[src/rtl/fifo_wr_rptr_sync_pkg.sv]
// Shared FIFO helpers: depth derivation and gray/binary pointer conversion.
// Functions work on a wide zero-extended vector, so callers cast to and from their pointer width.
package fifo_wr_rptr_sync_pkg;

    localparam int unsigned PtrMaxW = 16;

    typedef logic [PtrMaxW-1:0] ptr_t;

    // One wrap bit on top of the address bits.
    function automatic int unsigned fifo_depth(input int unsigned p_size);
        return 32'd1 << (p_size - 1);
    endfunction

    function automatic ptr_t gray2bin(input ptr_t g);
        ptr_t b;
        b[PtrMaxW-1] = g[PtrMaxW-1];
        for (int i = PtrMaxW - 2; i >= 0; i--) begin
            b[i] = b[i+1] ^ g[i];
        end
        return b;
    endfunction

    function automatic ptr_t bin2gray(input ptr_t b);
        return b ^ (b >> 1);
    endfunction

    // True when more than one bit differs between two samples.
    function automatic logic multi_bit_change(input ptr_t a, input ptr_t b);
        ptr_t d;
        d = a ^ b;
        return (d & (d - ptr_t'(1))) != '0;
    endfunction

endpackage

[src/rtl/fifo_ptr_sync.sv]
// Multi-stage flop synchronizer for a gray-coded pointer crossing clock domains.
module fifo_ptr_sync #(
    parameter int unsigned Width  = 4,
    parameter int unsigned Stages = 2
) (
    input  logic             clk_i,
    input  logic             rst_ni,
    input  logic [Width-1:0] d_i,
    output logic [Width-1:0] q_o
);

    logic [Width-1:0] sync_q [Stages];

    always_ff @(posedge clk_i or negedge rst_ni) begin
        if (!rst_ni) begin
            for (int i = 0; i < Stages; i++) begin
                sync_q[i] <= '0;
            end
        end else begin
            sync_q[0] <= d_i;
            for (int i = 1; i < Stages; i++) begin
                sync_q[i] <= sync_q[i-1];
            end
        end
    end

    assign q_o = sync_q[Stages-1];

endmodule

[src/rtl/fifo_wr_rptr_sync.sv]
// Write-domain read-pointer synchronizer with occupancy, almost-full and error status.
// Status-only: observes write-side pointer state but never drives it.
module fifo_wr_rptr_sync
    import fifo_wr_rptr_sync_pkg::*;
#(
    parameter int unsigned P_SIZE      = 4,
    parameter int unsigned SYNC_STAGES = 2,
    parameter int unsigned AF_THRESH   = 6
) (
    input  logic              w_clk,
    input  logic              w_rstn,
    input  logic [P_SIZE-1:0] gray_rd_ptr,
    input  logic [P_SIZE-1:0] gray_w_ptr,
    input  logic              w_inc,
    input  logic              full,
    input  logic              clr_err,
    output logic [P_SIZE-1:0] sync_rd_ptr,
    output logic [P_SIZE-1:0] bin_rd_ptr,
    output logic [P_SIZE-1:0] fill_level,
    output logic              almost_full,
    output logic              ovf_err,
    output logic [7:0]        ovf_cnt,
    output logic              ptr_err
);

    localparam int unsigned       Depth     = fifo_depth(P_SIZE);
    localparam logic [P_SIZE-1:0] DepthP    = P_SIZE'(Depth);
    localparam logic [P_SIZE-1:0] AfThreshP = P_SIZE'(AF_THRESH);

    logic [P_SIZE-1:0] prev_q;
    logic [P_SIZE-1:0] bin_rd_q, bin_rd_d;
    logic [P_SIZE-1:0] fill_q, fill_d;
    logic [P_SIZE-1:0] bin_w;
    logic              ovf_err_q, ovf_err_d;
    logic [7:0]        ovf_cnt_q, ovf_cnt_d;
    logic              ptr_err_q, ptr_err_d;
    logic [SYNC_STAGES:0] vld_q;
    logic              chk_en;
    logic              ovf_evt, ptr_evt;

    fifo_ptr_sync #(
        .Width  (P_SIZE),
        .Stages (SYNC_STAGES)
    ) u_rptr_sync (
        .clk_i  (w_clk),
        .rst_ni (w_rstn),
        .d_i    (gray_rd_ptr),
        .q_o    (sync_rd_ptr)
    );

    // Checks stay off until the chain, previous sample and binary pointer all hold
    // post-reset data, so the first real sample is never compared against reset zeros.
    assign chk_en = vld_q[SYNC_STAGES];

    always_comb begin
        bin_w    = P_SIZE'(gray2bin(ptr_t'(gray_w_ptr)));
        bin_rd_d = P_SIZE'(gray2bin(ptr_t'(sync_rd_ptr)));
        fill_d   = bin_w - bin_rd_q;
        ovf_evt  = w_inc & full;
        ptr_evt  = chk_en & (multi_bit_change(ptr_t'(prev_q), ptr_t'(sync_rd_ptr)) |
                             (fill_d > DepthP));

        ovf_err_d = ovf_err_q;
        ovf_cnt_d = ovf_cnt_q;
        ptr_err_d = ptr_err_q;

        if (clr_err) begin
            ovf_err_d = ovf_evt;
            ovf_cnt_d = ovf_evt ? 8'd1 : 8'd0;
            ptr_err_d = ptr_evt;
        end else begin
            if (ovf_evt) begin
                ovf_err_d = 1'b1;
                if (ovf_cnt_q != 8'hff) begin
                    ovf_cnt_d = ovf_cnt_q + 8'd1;
                end
            end
            if (ptr_evt) begin
                ptr_err_d = 1'b1;
            end
        end
    end

    always_ff @(posedge w_clk or negedge w_rstn) begin
        if (!w_rstn) begin
            prev_q    <= '0;
            bin_rd_q  <= '0;
            fill_q    <= '0;
            ovf_err_q <= 1'b0;
            ovf_cnt_q <= '0;
            ptr_err_q <= 1'b0;
            vld_q     <= '0;
        end else begin
            prev_q    <= sync_rd_ptr;
            bin_rd_q  <= bin_rd_d;
            fill_q    <= fill_d;
            ovf_err_q <= ovf_err_d;
            ovf_cnt_q <= ovf_cnt_d;
            ptr_err_q <= ptr_err_d;
            vld_q     <= {vld_q[SYNC_STAGES-1:0], 1'b1};
        end
    end

    assign bin_rd_ptr  = bin_rd_q;
    assign fill_level  = fill_q;
    assign almost_full = fill_q >= AfThreshP;
    assign ovf_err     = ovf_err_q;
    assign ovf_cnt     = ovf_cnt_q;
    assign ptr_err     = ptr_err_q;

endmodule

[config.mk]
export PLATFORM = asap7
export DESIGN_NAME = fifo_wr_rptr_sync
export DESIGN_NICKNAME = d
export VERILOG_FILES = /design/src/rtl/fifo_wr_rptr_sync_pkg.sv /design/src/rtl/fifo_ptr_sync.sv /design/src/rtl/fifo_wr_rptr_sync.sv
export SDC_FILE = /design/constraint.sdc
export NUM_CORES = 1
export LEC_CHECK = 0
export ABC_AREA = 1
export ABC_CLOCK_PERIOD_IN_PS = 260
export BUFFER_PORTS_ARGS = -buffer_cell BUFx2_ASAP7_75t_R
export CAP_MARGIN = 15
export CORE_MARGIN = 1
export CORE_UTILIZATION = 50
export CORNER = BC
export CTS_CLUSTER_SIZE = 12
export DETAILED_ROUTE_END_ITERATION = 8
export GPL_TIMING_DRIVEN = 1
export PLACE_DENSITY = 0.75
export SETUP_SLACK_MARGIN = 30.0
export SYNTH_ARGS = -nofsm -noshare
export SYNTH_HDL_FRONTEND = slang
export SYNTH_SLANG_ARGS = --single-unit
[constraint.sdc]
# times in ps, capacitances in fF
create_clock -name w_clk -period 260 [get_ports w_clk]
set_input_delay 26 -clock w_clk [delete_from_list [all_inputs] [get_ports w_clk]]
set_output_delay 26 -clock w_clk [all_outputs]
set_load 2 [all_outputs]
==> results of run 1 <==
==> area by class of cell <==
| cell class | count | area, um^2 |
|---|---|---|
| clock buffer | 8 | 0.685 |
| fill | 230 | 14.1 |
| sequential | 32 | 12.1 |
| tap | 48 | 1.40 |
| timing repair buffer | 44 | 3.21 |
| multi-input combinational | 66 | 7.71 |
| tie | 33 | 1.44 |
| inverter | 37 | 1.62 |
==> how the worst max path moves through the flow <==
stage / startpoint / end / depth (start not counted)
after floorplan: ovf_cnt[2] / ovf_cnt[2] / 9
after global placement: gray_w_ptr[3] / ptr_err / 11
after detailed placement: gray_w_ptr[3] / ptr_err / 11
after CTS: ovf_cnt[2] / ovf_cnt[2] / 9
after global routing: ovf_cnt[2] / ovf_cnt[2] / 9
final: ovf_cnt[2] / ovf_cnt[2] / 9
==> power by group through the flow <==
stage | sequential, mW | clock, mW | combinational [mW]
4_1_cts | 0.179 | 0.115 | 0.131
6_report | 0.179 | 0.112 | 0.130
3_3_place_gp | 0.183 | 0 | 0.126
5_1_grt | 0.180 | 0.120 | 0.137
3_5_place_dp | 0.183 | 0 | 0.128
2_1_floorplan | 0.182 | 0 | 0.0923
==> registers in the layout, summed over array words and instances (netlist names) <==
register and flops:
ovf_cnt 8, bin_rd_ptr 4, fill_level 4, u_rptr_sync.q_o 4, u_rptr_sync.sync_q 4, prev_q 3
vld_q 3, ovf_err 1, ptr_err 1
==> worst max-delay path, stage by stage (launching register included) <==
cell and delay (ps):
DFFASRHQNx1 51, INVx1 13, AND3x1 24, AND3x1 25, NAND2x1 12, OAI21x1 14
INVx1 24, NAND2x1 22, NOR2x1 13, NOR2x1 9
==> through the flow <==
step / power [mW] / cell area [um^2]
6_report: 0.421 / 28.2
5_1_grt: 0.436 / 28.2
4_1_cts: 0.425 / 28.2
2_1_floorplan: 0.274 / 23.3
3_3_place_gp: 0.309 / 26.9
3_5_place_dp: 0.311 / 26.9
==> metal layers <==
metal	global-route usage	share of wire	vias to the layer above
M1	-	-	535
M2	0.103	0.32	742
M3	0.134	0.53	67
M4	0.0335	0.082	24
M5	0.0299	0.056	0
M6	0	0	0
M7	0	0	-
==> what timing repair did <==
| action | in CTS | in global routing |
|---|---|---|
| setup endpoints to repair | 0 | 0 |
| hold buffers | 9 | 0 |
| hold endpoints to repair | 5 | 0 |
==> cell usage after synthesis <==
cell type	count
NOR3x1	1
XOR2x2	11
OAI21x1	5
MAJx2	1
NOR2x1	7
AND2x2	3
NAND2x1	10
AND3x1	4
AO32x1	1
DFFASRHQNx1	32
AOI211x1	1
BUFx2	5
AOI221x1	1
INVx1	37
XOR2x1	1
OA21x2	4
XNOR2x2	2
OR2x2	1
TIEHIx1	1
AO22x1	1
NAND3x1	1
AO21x1	6
OR3x1	1
AOI21x1	2
FAx1	1
AOI22x1	1
==> cells by family after synthesis <==
logic type	after synthesis	synth area share
buffers and inverters	42	0.0907
adders and majority gates	2	0.0153
and+or+nand+nor	28	0.119
xor gates and xnor gates	14	0.103
AOI/OAI and AO/OA	22	0.115
other	1	0.00200
DFF	32	0.555
==> metrics.md, run 1 <==
| Metric | Value |
|---|---|
| Pre-Repair DR Iteration Count | 3 |
| CP startpoint kind | flip-flop |
| Setup Viol. Count Final | 0 |
| Routed vias/inst | 5.10 |
| Synth Register Bits | 32 |
| Final core occ | 0.666 |
| Non-filler cells, final | 268 |
| Clock power frac | 0.266 |
| Ant diodes | 0 |
| Die span in y | 8.61 um |
| Synth-to-layout area growth | 28.9% |
| Achievable Freq | 4.56 GHz |
| Most frequent cells in the layout | BUFx2, INVx1, TIEHIx1 |
| RR Startpoint | ovf_cnt[2] |
| Final Hold Viols | 0 |
| R2R Path End | ovf_cnt[2] |
| Total CTS buffers | 5 |
| Pin count of the biggest net entering global routing | 33 |
| Max-slew headroom | 0.681 |
| M2 Routed Length | 110 um |
| Comb pwr share | 0.310 |
| Switch share | 0.329 |
| Vias in the first global route | 1393 |
| Setup Slack @ Placement | 30.3 ps |
| IO buf count | 35 |
| Deepest clock path buffer count | 2 |
| DIE WIDTH | 8.61 um |
| Post-CTS repair timing setup buffer count | 0 |
| GP Congestion | 0.495 |
| Area contributors post-synth | DFFASRHQNx1, XOR2x2, INVx1, NAND2x1, NOR2x1 |
| Worst IR Drop VDD | 2740 uV |
| Avg Cell Area, Syn | 0.155 um^2 |
| CP arrival | 246 ps |
| Area share of the largest cell type after synthesis | 0.555 |
| CTS clock-pin slew for the worst setup and hold paths | 21 ps |
| IO Count | 36 |
| Worst setup margin | 40.7 ps |
| Switch Pwr | 0.139 mW |
| Detail Route Antenna Nets | 0 |
| P per Cell Area | 14900 mW/mm^2 |
| Worst hold path type | in -> async |
| Post-CTS resize count | 0 |
| MaxCap Viol Count | 0 |
| Placed cells | 251 |
| Outcome | finished, final reports clean |
| Average wire per standard cell | 1.27 um |
| Synth unique cells | 26 |
| Vias | 1368 |
| Die area | 74.2 um^2 |
| YS warnings | 1 |
| Synth Cell Area | 21.9 um^2 |
| DRC | 0 |
| RSZ-0062 raised after global routing | false |
| Cell count after synthesis | 141 |
| Root Buffer | BUFx2 |
| Seq/Total Area, Yosys | 0.555 |
| Cell type with the largest total area after synthesis | DFFASRHQNx1 |
| 1st-iter DRT viols | 18 |
| Worst-margin pin slew | 102 ps |
| Row cnt | 24 |
| Internal cell power | 0.283 mW |
| Tcrit/Tclk final | 0.844 |
| Setup TNS | 0 ps |
| Fin crit period | 219 ps |
| TritonCTS clock tree | built |
| Most common cell after layout, fill and taps aside | BUFx2 |
| R2R cell count | 9 |
| Slew Viols, Final | 0 |
| Clock Sinks | 32 |
| GR Util All Layers | 0.0616 |
| WL final | 341 um |
| CP max FO | 7 |
| DR WL M3 | 182 um |
| CTS H-tree depth | 2 |
| Share of layout cells above drive strength 1 | 0.336 |
| Global-route wire length before repair | 575 um |
| Leak | 12.6 nW |
| Post-DP HPWL | 269 um |
| Core Area | 42.3 um^2 |
| Routed M4 length | 28 um |
| Initial Utilization | 0.517 |
| Final #Nets | 233 |
| Worst Path Class, Setup | reg -> reg |
| Flop2flop setup slack | 41 ps |
| CP Capture Type | flip-flop |
| GR Overflow Total | 0 |
| Skew-Pair Late Insertion Delay | 37 ps |
| Part of the power in registers | 0.424 |
| Skew final | 2.74 ps |
| WHS | 3.90 ps |
| CP required | 287 ps |
Power figures use the tool's default switching activity.
==> inputs of run 2 (changes only) <==
--- a/config.mk
+++ b/config.mk
@@ -5,17 +5,17 @@
 export SDC_FILE = /design/constraint.sdc
 export NUM_CORES = 1
 export LEC_CHECK = 0
-export ABC_AREA = 1
-export ABC_CLOCK_PERIOD_IN_PS = 260
+export ABC_AREA = 0
+export ABC_CLOCK_PERIOD_IN_PS = 175
 export BUFFER_PORTS_ARGS = -buffer_cell BUFx2_ASAP7_75t_R
 export CAP_MARGIN = 15
 export CORE_MARGIN = 1
-export CORE_UTILIZATION = 50
+export CORE_UTILIZATION = 49
 export CORNER = BC
 export CTS_CLUSTER_SIZE = 12
 export DETAILED_ROUTE_END_ITERATION = 8
 export GPL_TIMING_DRIVEN = 1
-export PLACE_DENSITY = 0.75
+export PLACE_DENSITY = 0.77
 export SETUP_SLACK_MARGIN = 30.0
 export SYNTH_ARGS = -nofsm -noshare
 export SYNTH_HDL_FRONTEND = slang
==> constraint.sdc (replaced) <==
# times in ps, capacitances in fF
create_clock -name w_clk -period 175 [get_ports w_clk]
set_input_delay 17.5 -clock w_clk [delete_from_list [all_inputs] [get_ports w_clk]]
set_output_delay 17.5 -clock w_clk [all_outputs]
set_load 2 [all_outputs]
==> run 2 against run 1 <==
Compared with the run above: the run now ends with setup timing unresolved; clock skew grew 0.67 ps; first-iteration DRC count down 50%; critical endpoint is now ptr_err; clock power grew 53%; sequential cell count stayed put; sequential power up 49%; via count grew 13%; register-to-register slack lost 63 ps.
==> metrics.md, run 2 <==
| Metric | Value |
|---|---|
| GP Congestion | 0.499 (was 0.495) |
| Global-route wire length before repair | 615 um (was 575 um) |
| Hold path depth | 3 |
| RSZ-0062 raised after global routing | true (was false) |
| CP startpoint kind | input port (was flip-flop) |
| Share of layout cells above drive strength 1 | 0.488 (was 0.336) |
| TritonCTS clock tree | built (unchanged) |
| MaxCap Viol Count | 0 (unchanged) |
| Achievable Freq | 5.05 GHz |
| 1st-iter DRT viols | 9 (was 18) |
| Post-DP HPWL | 290 um (was 269 um) |
| Row cnt | 24 (unchanged) |
| Leak | 16.0 nW (was 12.6 nW) |
| Cell count after synthesis | 135 (was 141) |
| GR Util All Layers | 0.0643 (was 0.0616) |
| Final Hold Viols | 0 (unchanged) |
| CP Capture Type | flip-flop (unchanged) |
| Pre-Repair DR Iteration Count | 2 (was 3) |
| Slew Viols, Final | 0 (unchanged) |
| Most common cell after layout, fill and taps aside | BUFx2 (unchanged) |
| WL final | 382 um (was 341 um) |
| Vias | 1551 (was 1368) |
| Worst setup margin | -23.0 ps (was 40.7 ps) |
| DRC | 0 (unchanged) |
| Core Area | 43.0 um^2 (was 42.3 um^2) |
| CTS H-tree depth | 2 (unchanged) |
| GR Overflow Total | 0 (unchanged) |
| Die area | 75.2 um^2 (was 74.2 um^2) |
| Area contributors post-synth | DFFASRHQNx1, XNOR2x2, INVx1, XOR2x2, OR3x1 (was DFFASRHQNx1, XOR2x2, INVx1, NAND2x1, NOR2x1) |
| Worst-margin pin slew | 101 ps (was 102 ps) |
| R2R cell count | 8 (was 9) |
| Die span in y | 8.67 um (was 8.61 um) |
| Avg Cell Area, Syn | 0.162 um^2 (was 0.155 um^2) |
| R2R Path End | ptr_err (was ovf_cnt[2]) |
| CP required | 198 ps (was 287 ps) |
| Root Buffer | BUFx2 (unchanged) |
| CP max FO | 4 (was 7) |
| Async S/R FF share, synth | 1.00 (unchanged) |
| Hold Path End | ovf_cnt[7] |
| Synth-to-layout area growth | 43.0% (was 28.9%) |
| Seq/Total Area, Yosys | 0.556 (was 0.555) |
| Routed vias/inst | 5.31 (was 5.10) |
| P per Cell Area | 21700 mW/mm^2 (was 14900 mW/mm^2) |
| Fin crit period | 198 ps |
| Most frequent cells after synthesis | DFFASRHQNx1, INVx1, XNOR2x2 (was INVx1, DFFASRHQNx1, XOR2x2) |
| DR WL M3 | 213 um (was 182 um) |
| Skew final | 3.41 ps (was 2.74 ps) |
| Outcome | finished, violations left (was finished, final reports clean) |
| Hold path start | clr_err |
| Final core occ | 0.725 (was 0.666) |
| Routed M4 length | 33 um (was 28 um) |
| Average wire per standard cell | 1.31 um (was 1.27 um) |
| IO buf count | 35 (unchanged) |
| Tcrit/Tclk final | 1.13 |
| RR Startpoint | bin_rd_ptr[0] (was ovf_cnt[2]) |
| Failing checks | setup timing |
| WHS | 2.27 ps (was 3.90 ps) |
| Deepest clock path buffer count | 2 (unchanged) |
| Max-slew headroom | 0.685 (was 0.681) |
| Flop2flop setup slack | -22 ps (was 41 ps) |
| Worst Path Class, Setup | in -> reg (was reg -> reg) |
| YS warnings | 1 (unchanged) |
| Main synth FF type | DFFASRHQNx1 (unchanged) |
| Synth unique cells | 26 (unchanged) |
| Ant diodes | 0 (unchanged) |
| DIE WIDTH | 8.67 um (was 8.61 um) |
| Worst IR Drop VDD | 5270 uV (was 2740 uV) |
| Synth Register Bits | 32 (unchanged) |
| Cell type with the largest total area after synthesis | DFFASRHQNx1 (unchanged) |
| Vias in the first global route | 1481 (was 1393) |
| IO Count | 36 (unchanged) |
| Area share of the largest cell type after synthesis | 0.556 (was 0.555) |
| Pin count of the biggest net entering global routing | 33 (unchanged) |
| Max reg flops | 8 (unchanged) |
| Worst hold path type | in -> reg (was in -> async) |
| M2 Routed Length | 116 um (was 110 um) |
| Setup Viol. Count Final | 1 (was 0) |
| Synth Cell Area | 21.8 um^2 (was 21.9 um^2) |
| Final #Nets | 257 (was 233) |
| CTS clock-pin slew for the worst setup and hold paths | 23 ps (was 21 ps) |
| Total CTS buffers | 5 (unchanged) |
| Power, Total | 0.679 mW (was 0.421 mW) |
| Most frequent cells in the layout | BUFx2, TIEHIx1, DFFASRHQNx1 (was BUFx2, INVx1, TIEHIx1) |
| Skew-Pair Late Insertion Delay | 38 ps (was 37 ps) |
| Detail Route Antenna Nets | 0 (unchanged) |
| CP arrival | 221 ps (was 246 ps) |
| Clock Sinks | 32 (unchanged) |
| Filler cell count | 212 (was 230) |
| Initial Utilization | 0.507 (was 0.517) |
| DR top layer | M5 (unchanged) |
run 2: changes by cell type after synthesis, sizes merged, moves of 3 or more:
cell	before	now
AO21	6	3
INV	37	32
NAND2	10	3
NOR2	7	3
OA21	4	1
OR3	1	6
OR4	0	3
XNOR2	2	14
XOR2	12	4
run 2: how the worst max path moves through the flow:
| stage | endpoint | slack [ps] | from |
|---|---|---|---|
| after CTS | ptr_err | -21 | gray_w_ptr[3] |
| after floorplan | ptr_err | -61 | gray_w_ptr[2] |
| final | ptr_err | -23 | gray_w_ptr[3] |
| after global routing | ptr_err | -28 | bin_rd_ptr[0] |
| after global placement | ptr_err | -61 | gray_w_ptr[3] |
| after detailed placement | ptr_err | -65 | gray_w_ptr[3] |
run 2: cells by family (layout without fill, tap and decap cells):
| logic type | Yosys count | in the layout | synth area share |
|---|---|---|---|
| XOR/XNOR | 18 | 18 | 0.133 |
| AND/OR/NAND/NOR | 29 | 29 | 0.122 |
| adder cells (fa/ha/maj) | 2 | 2 | 0.0154 |
| buffers and inverters | 38 | 115 | 0.0842 |
| flip-flops | 32 | 32 | 0.556 |
| other | 1 | 33 | 0.00200 |
| AO/OA/AOI/OAI | 15 | 15 | 0.0882 |
run 2: final cells by class:
class,count,area [um^2],share of cell area
clock buffers,7,0.612,0.0196
clock inverters,1,0.0875,0.00280
inverters,32,1.47,0.0472
multi-input cells,64,7.87,0.252
flip-flops and latches,32,12.1,0.389
well taps,48,1.40,0.0448
tie cells,33,1.44,0.0462
repair buffers,75,6.20,0.199
run 2: per-stage QoR:
stage          setup WS, ps  cells  TNS, ps  instance area, um^2
2_1_floorplan         -60.9    167    -85.5                 23.2
3_3_place_gp          -60.7    261    -96.6                 28.2
3_5_place_dp          -65.0    261     -105                 28.2
4_1_cts               -21.4    286    -21.4                 30.5
5_1_grt               -28.0    292    -28.0                 31.2
6_report              -23.0    292    -23.0                 31.2
run 2: timing repair:
item	4_1_cts	5_1_grt
hold buffers	14	0
pin swaps	5	4
gates resized for setup	13	8
endpoints found under the hold margin	39	0
setup buffers	3	6
setup endpoints to repair	13	19
run 2: routing by layer:
layer	vias up	track usage
M3	86	0.144
M6	0	0
M4	23	0.0335
M7	-	0
M1	588	-
M2	854	0.108
M5	0	0.0283
run 2: power by group:
group	switching (mW)	internal [mW]	leakage, nW
sequential	0.0151	0.250	3.67
combinational	0.108	0.134	11.8
clock	0.0962	0.0749	0.478
run 2: worst max-delay path, stage by stage:
cell and delay [ps]:
BUFx6f 9, XOR2x2 24, XNOR2x2 26, XNOR2x2 22, NAND2x1 8, FAx1 18, XNOR2x2 32, AND3x1 14
AO21x1 16, AOI221x1 11, AO221x2 21
==> inputs of run 3 (changes only) <==
--- a/config.mk
+++ b/config.mk
@@ -7,7 +7,7 @@
 export LEC_CHECK = 0
 export ABC_AREA = 0
 export ABC_CLOCK_PERIOD_IN_PS = 175
-export BUFFER_PORTS_ARGS = -buffer_cell BUFx2_ASAP7_75t_R
+export BUFFER_PORTS_ARGS = -buffer_cell BUFx3_ASAP7_75t_R
 export CAP_MARGIN = 15
 export CORE_MARGIN = 1
 export CORE_UTILIZATION = 49
@@ -15,6 +15,7 @@
 export CTS_CLUSTER_SIZE = 12
 export DETAILED_ROUTE_END_ITERATION = 8
 export GPL_TIMING_DRIVEN = 1
+export MAX_ROUTING_LAYER = M5
 export PLACE_DENSITY = 0.77
 export SETUP_SLACK_MARGIN = 30.0
 export SYNTH_ARGS = -nofsm -noshare
==> run 3 against run 2 <==
Compared with the run above: the flow still finishes with violations (setup timing); routed wire length increased by 12%; sequential share of layout area is 1.8 points lower; worst setup slack lost 1.2 ps; power increased by 3.8%.
==> metrics.md, run 3 (synthesized netlist as in run 2, its figures left out) <==
| Metric | Value |
|---|---|
| Non-filler cells, final | 300 (was 292) |
| RR Startpoint | bin_rd_ptr[0] (unchanged) |
| Slowest Stage Delay on Critical Path | 33 ps (was 32 ps) |
| Die span in y | 8.67 um (unchanged) |
| Setup Slack @ Placement | -63.8 ps (was -65.0 ps) |
| Post-place instance area | 28.7 um^2 (was 28.2 um^2) |
| Final Hold Viols | 0 (unchanged) |
| Leak | 18.1 nW (was 16.0 nW) |
| Initial Utilization | 0.507 (unchanged) |
| GR Overflow Total | 0 (unchanged) |
| P per Cell Area | 21600 mW/mm^2 (was 21700 mW/mm^2) |
| Worst setup margin | -24.2 ps (was -23.0 ps) |
| CTS clock-pin slew for the worst setup and hold paths | 25 ps (was 23 ps) |
| Vias in the first global route | 1567 (was 1481) |
| Flop2flop setup slack | -19 ps (was -22 ps) |
| Failing checks | setup timing (unchanged) |
| Clock Sinks | 32 (unchanged) |
| RSZ-0062 raised after global routing | true (unchanged) |
| CP startpoint kind | input port (unchanged) |
| GP Congestion | 0.529 (was 0.499) |
| Root Buffer | BUFx2 (unchanged) |
| Core Area | 43.0 um^2 (unchanged) |
| Share of layout cells above drive strength 1 | 0.512 (was 0.488) |
| Fin crit period | 199 ps (was 198 ps) |
| R2R cell count | 8 (unchanged) |
| 1st-iter DRT viols | 27 (was 9) |
| Max reg flops | 8 (unchanged) |
| CTS H-tree depth | 2 (unchanged) |
| Worst IR Drop VDD | 4570 uV (was 5270 uV) |
| Average wire per standard cell | 1.43 um (was 1.31 um) |
| Synth-to-layout area growth | 49.8% (was 43.0%) |
| WL final | 429 um (was 382 um) |
| CP Capture Type | flip-flop (unchanged) |
| CP required | 198 ps (about the same) |
| Hold Path End | ovf_cnt[0] (was ovf_cnt[7]) |
| Number of buffer and inverter stages on the critical path | 1 (unchanged) |
| Outcome | finished, violations left (unchanged) |
| Final #Nets | 265 (was 257) |
| Row cnt | 24 (unchanged) |
| Power, Total | 0.705 mW (was 0.679 mW) |
| IO Count | 36 (unchanged) |
| GR Util All Layers | 0.0877 (was 0.0643) |
| Tcrit/Tclk final | 1.14 (was 1.13) |
| CP arrival | 222 ps (was 221 ps) |
| Worst-margin pin slew | 102 ps (was 101 ps) |
| Final core occ | 0.759 (was 0.725) |
| Slew Viols, Final | 0 (unchanged) |
| Deepest clock path buffer count | 2 (unchanged) |
| Skew-Pair Late Insertion Delay | 39 ps (was 38 ps) |
| Skew final | 4.46 ps (was 3.41 ps) |
| Total CTS buffers | 5 (unchanged) |
| Crit path cell chain | BUFx6f, XOR2x2, XNOR2x2, XNOR2x2, NAND2x1, FAx1, XNOR2x2, AND3x1, AO21x1, AOI221x1, AO221x2 (unchanged) |
| DIE WIDTH | 8.67 um (unchanged) |
| Vias | 1581 (was 1551) |
| Die area | 75.2 um^2 (unchanged) |
| Detail Route Antenna Nets | 0 (unchanged) |
| IO buf count | 35 (unchanged) |
| Placed cells | 261 (unchanged) |
| CP max FO | 4 (unchanged) |
| Routed vias/inst | 5.27 (was 5.31) |
| Pre-Repair DR Iteration Count | 3 (was 2) |
| Global-route wire length before repair | 642 um (was 615 um) |
| Worst Path Class, Setup | in -> reg (unchanged) |
| Achievable Freq | 5.02 GHz (was 5.05 GHz) |
| Slowest cell on the critical path | XNOR2x2 (unchanged) |
| Most common cell after layout, fill and taps aside | BUFx3 (was BUFx2) |
| Hold path depth | 3 (unchanged) |
| Most frequent CP cell | XNOR2x2 (unchanged) |
| Max-slew headroom | 0.682 (was 0.685) |
| Worst hold path type | in -> reg (unchanged) |
| TritonCTS clock tree | built (unchanged) |
| Family with the most delay on the worst path | XOR/XNOR gates (unchanged) |
| R2R Path End | ptr_err (unchanged) |
| Ant diodes | 0 (unchanged) |
| DRC | 0 (unchanged) |
| MaxCap Viol Count | 0 (unchanged) |
| Hold path start | clr_err (unchanged) |
| Final instance area | 32.7 um^2 (was 31.2 um^2) |
| Post-DP HPWL | 302 um (was 290 um) |
| Pin count of the biggest net entering global routing | 33 (unchanged) |
| Most frequent cells in the layout | BUFx3, TIEHIx1, DFFASRHQNx1 (was BUFx2, TIEHIx1, DFFASRHQNx1) |
| Setup Viol. Count Final | 1 (unchanged) |
run 3: cell types whose count changed in the layout (fill, tap and decap cells not counted):
cell	change
BUFx3	+27
INVx3	+2
INVx2	-1
OR3x2	+1
OR3x1	-1
BUFx2	-25
BUFx6f	+6
INVx1	-1
run 3: worst max path at each step:
stage	from	to	slack, ps	depth (start not counted)
4_1_cts	gray_w_ptr[3]	ptr_err	-23	11
2_1_floorplan	gray_w_ptr[2]	ptr_err	-61	10
5_1_grt	gray_w_ptr[3]	ptr_err	-26	11
3_3_place_gp	gray_w_ptr[3]	ptr_err	-59	11
6_report	gray_w_ptr[3]	ptr_err	-24	11
3_5_place_dp	gray_w_ptr[3]	ptr_err	-64	11
run 3: layout make-up:
class                           count  area (um^2)
Timing Repair Buffer               83         7.61
Fill cell                         186         10.4
Tie cell                           33         1.44
Tap cell                           48         1.40
Sequential cell                    32         12.1
Multi-Input combinational cell     64         7.89
Clock inverter                      1       0.0875
Clock buffer                        7        0.612
Inverter                           32         1.52
run 3: per-layer routing:
layer	track usage	wire length [um]	vias to the layer above
M1	-	-	604
M2	0.107	129	854
M3	0.159	238	89
M4	0.0286	36	34
M5	0.0305	24	0
M6	-	0	0
M7	-	0	-
run 3: per-stage QoR:
step                hold slack (ps)  TNS (ps)
CTS                            5.42     -23.4
floorplan                     0.597     -85.5
detailed placement             17.8      -102
finish                         6.30     -24.2
global placement               17.7     -93.6
global route                   5.15     -26.8
run 3: what timing repair did:
action | CTS | global route
pin swaps | 10 | 7
gates resized for setup | 11 | 11
setup buffers | 5 | 10
hold endpoints to repair | 40 | 0
setup endpoints to repair | 10 | 17
hold buffers | 16 | 0
run 3: worst reg2reg max path: cells and delay by family (launching register included):
kind                       cells  stage delay [ps]
buffers and inverters          1               10
xor gates and xnor gates       1               33
adders and majority gates      1               17
and+or+nand+nor                2               24
AOI/OAI and AO/OA              3               48
DFF                            1               48
run 3: power by group:
| part | leakage (nW) | switching, mW | internal [mW] | total, mW |
|---|---|---|---|---|
| logic | 13.9 | 0.112 | 0.155 | 0.267 |
| clock network | 0.478 | 0.0970 | 0.0749 | 0.172 |
| registers | 3.67 | 0.0154 | 0.251 | 0.266 |
| total | 18.1 | 0.225 | 0.480 | 0.705 |
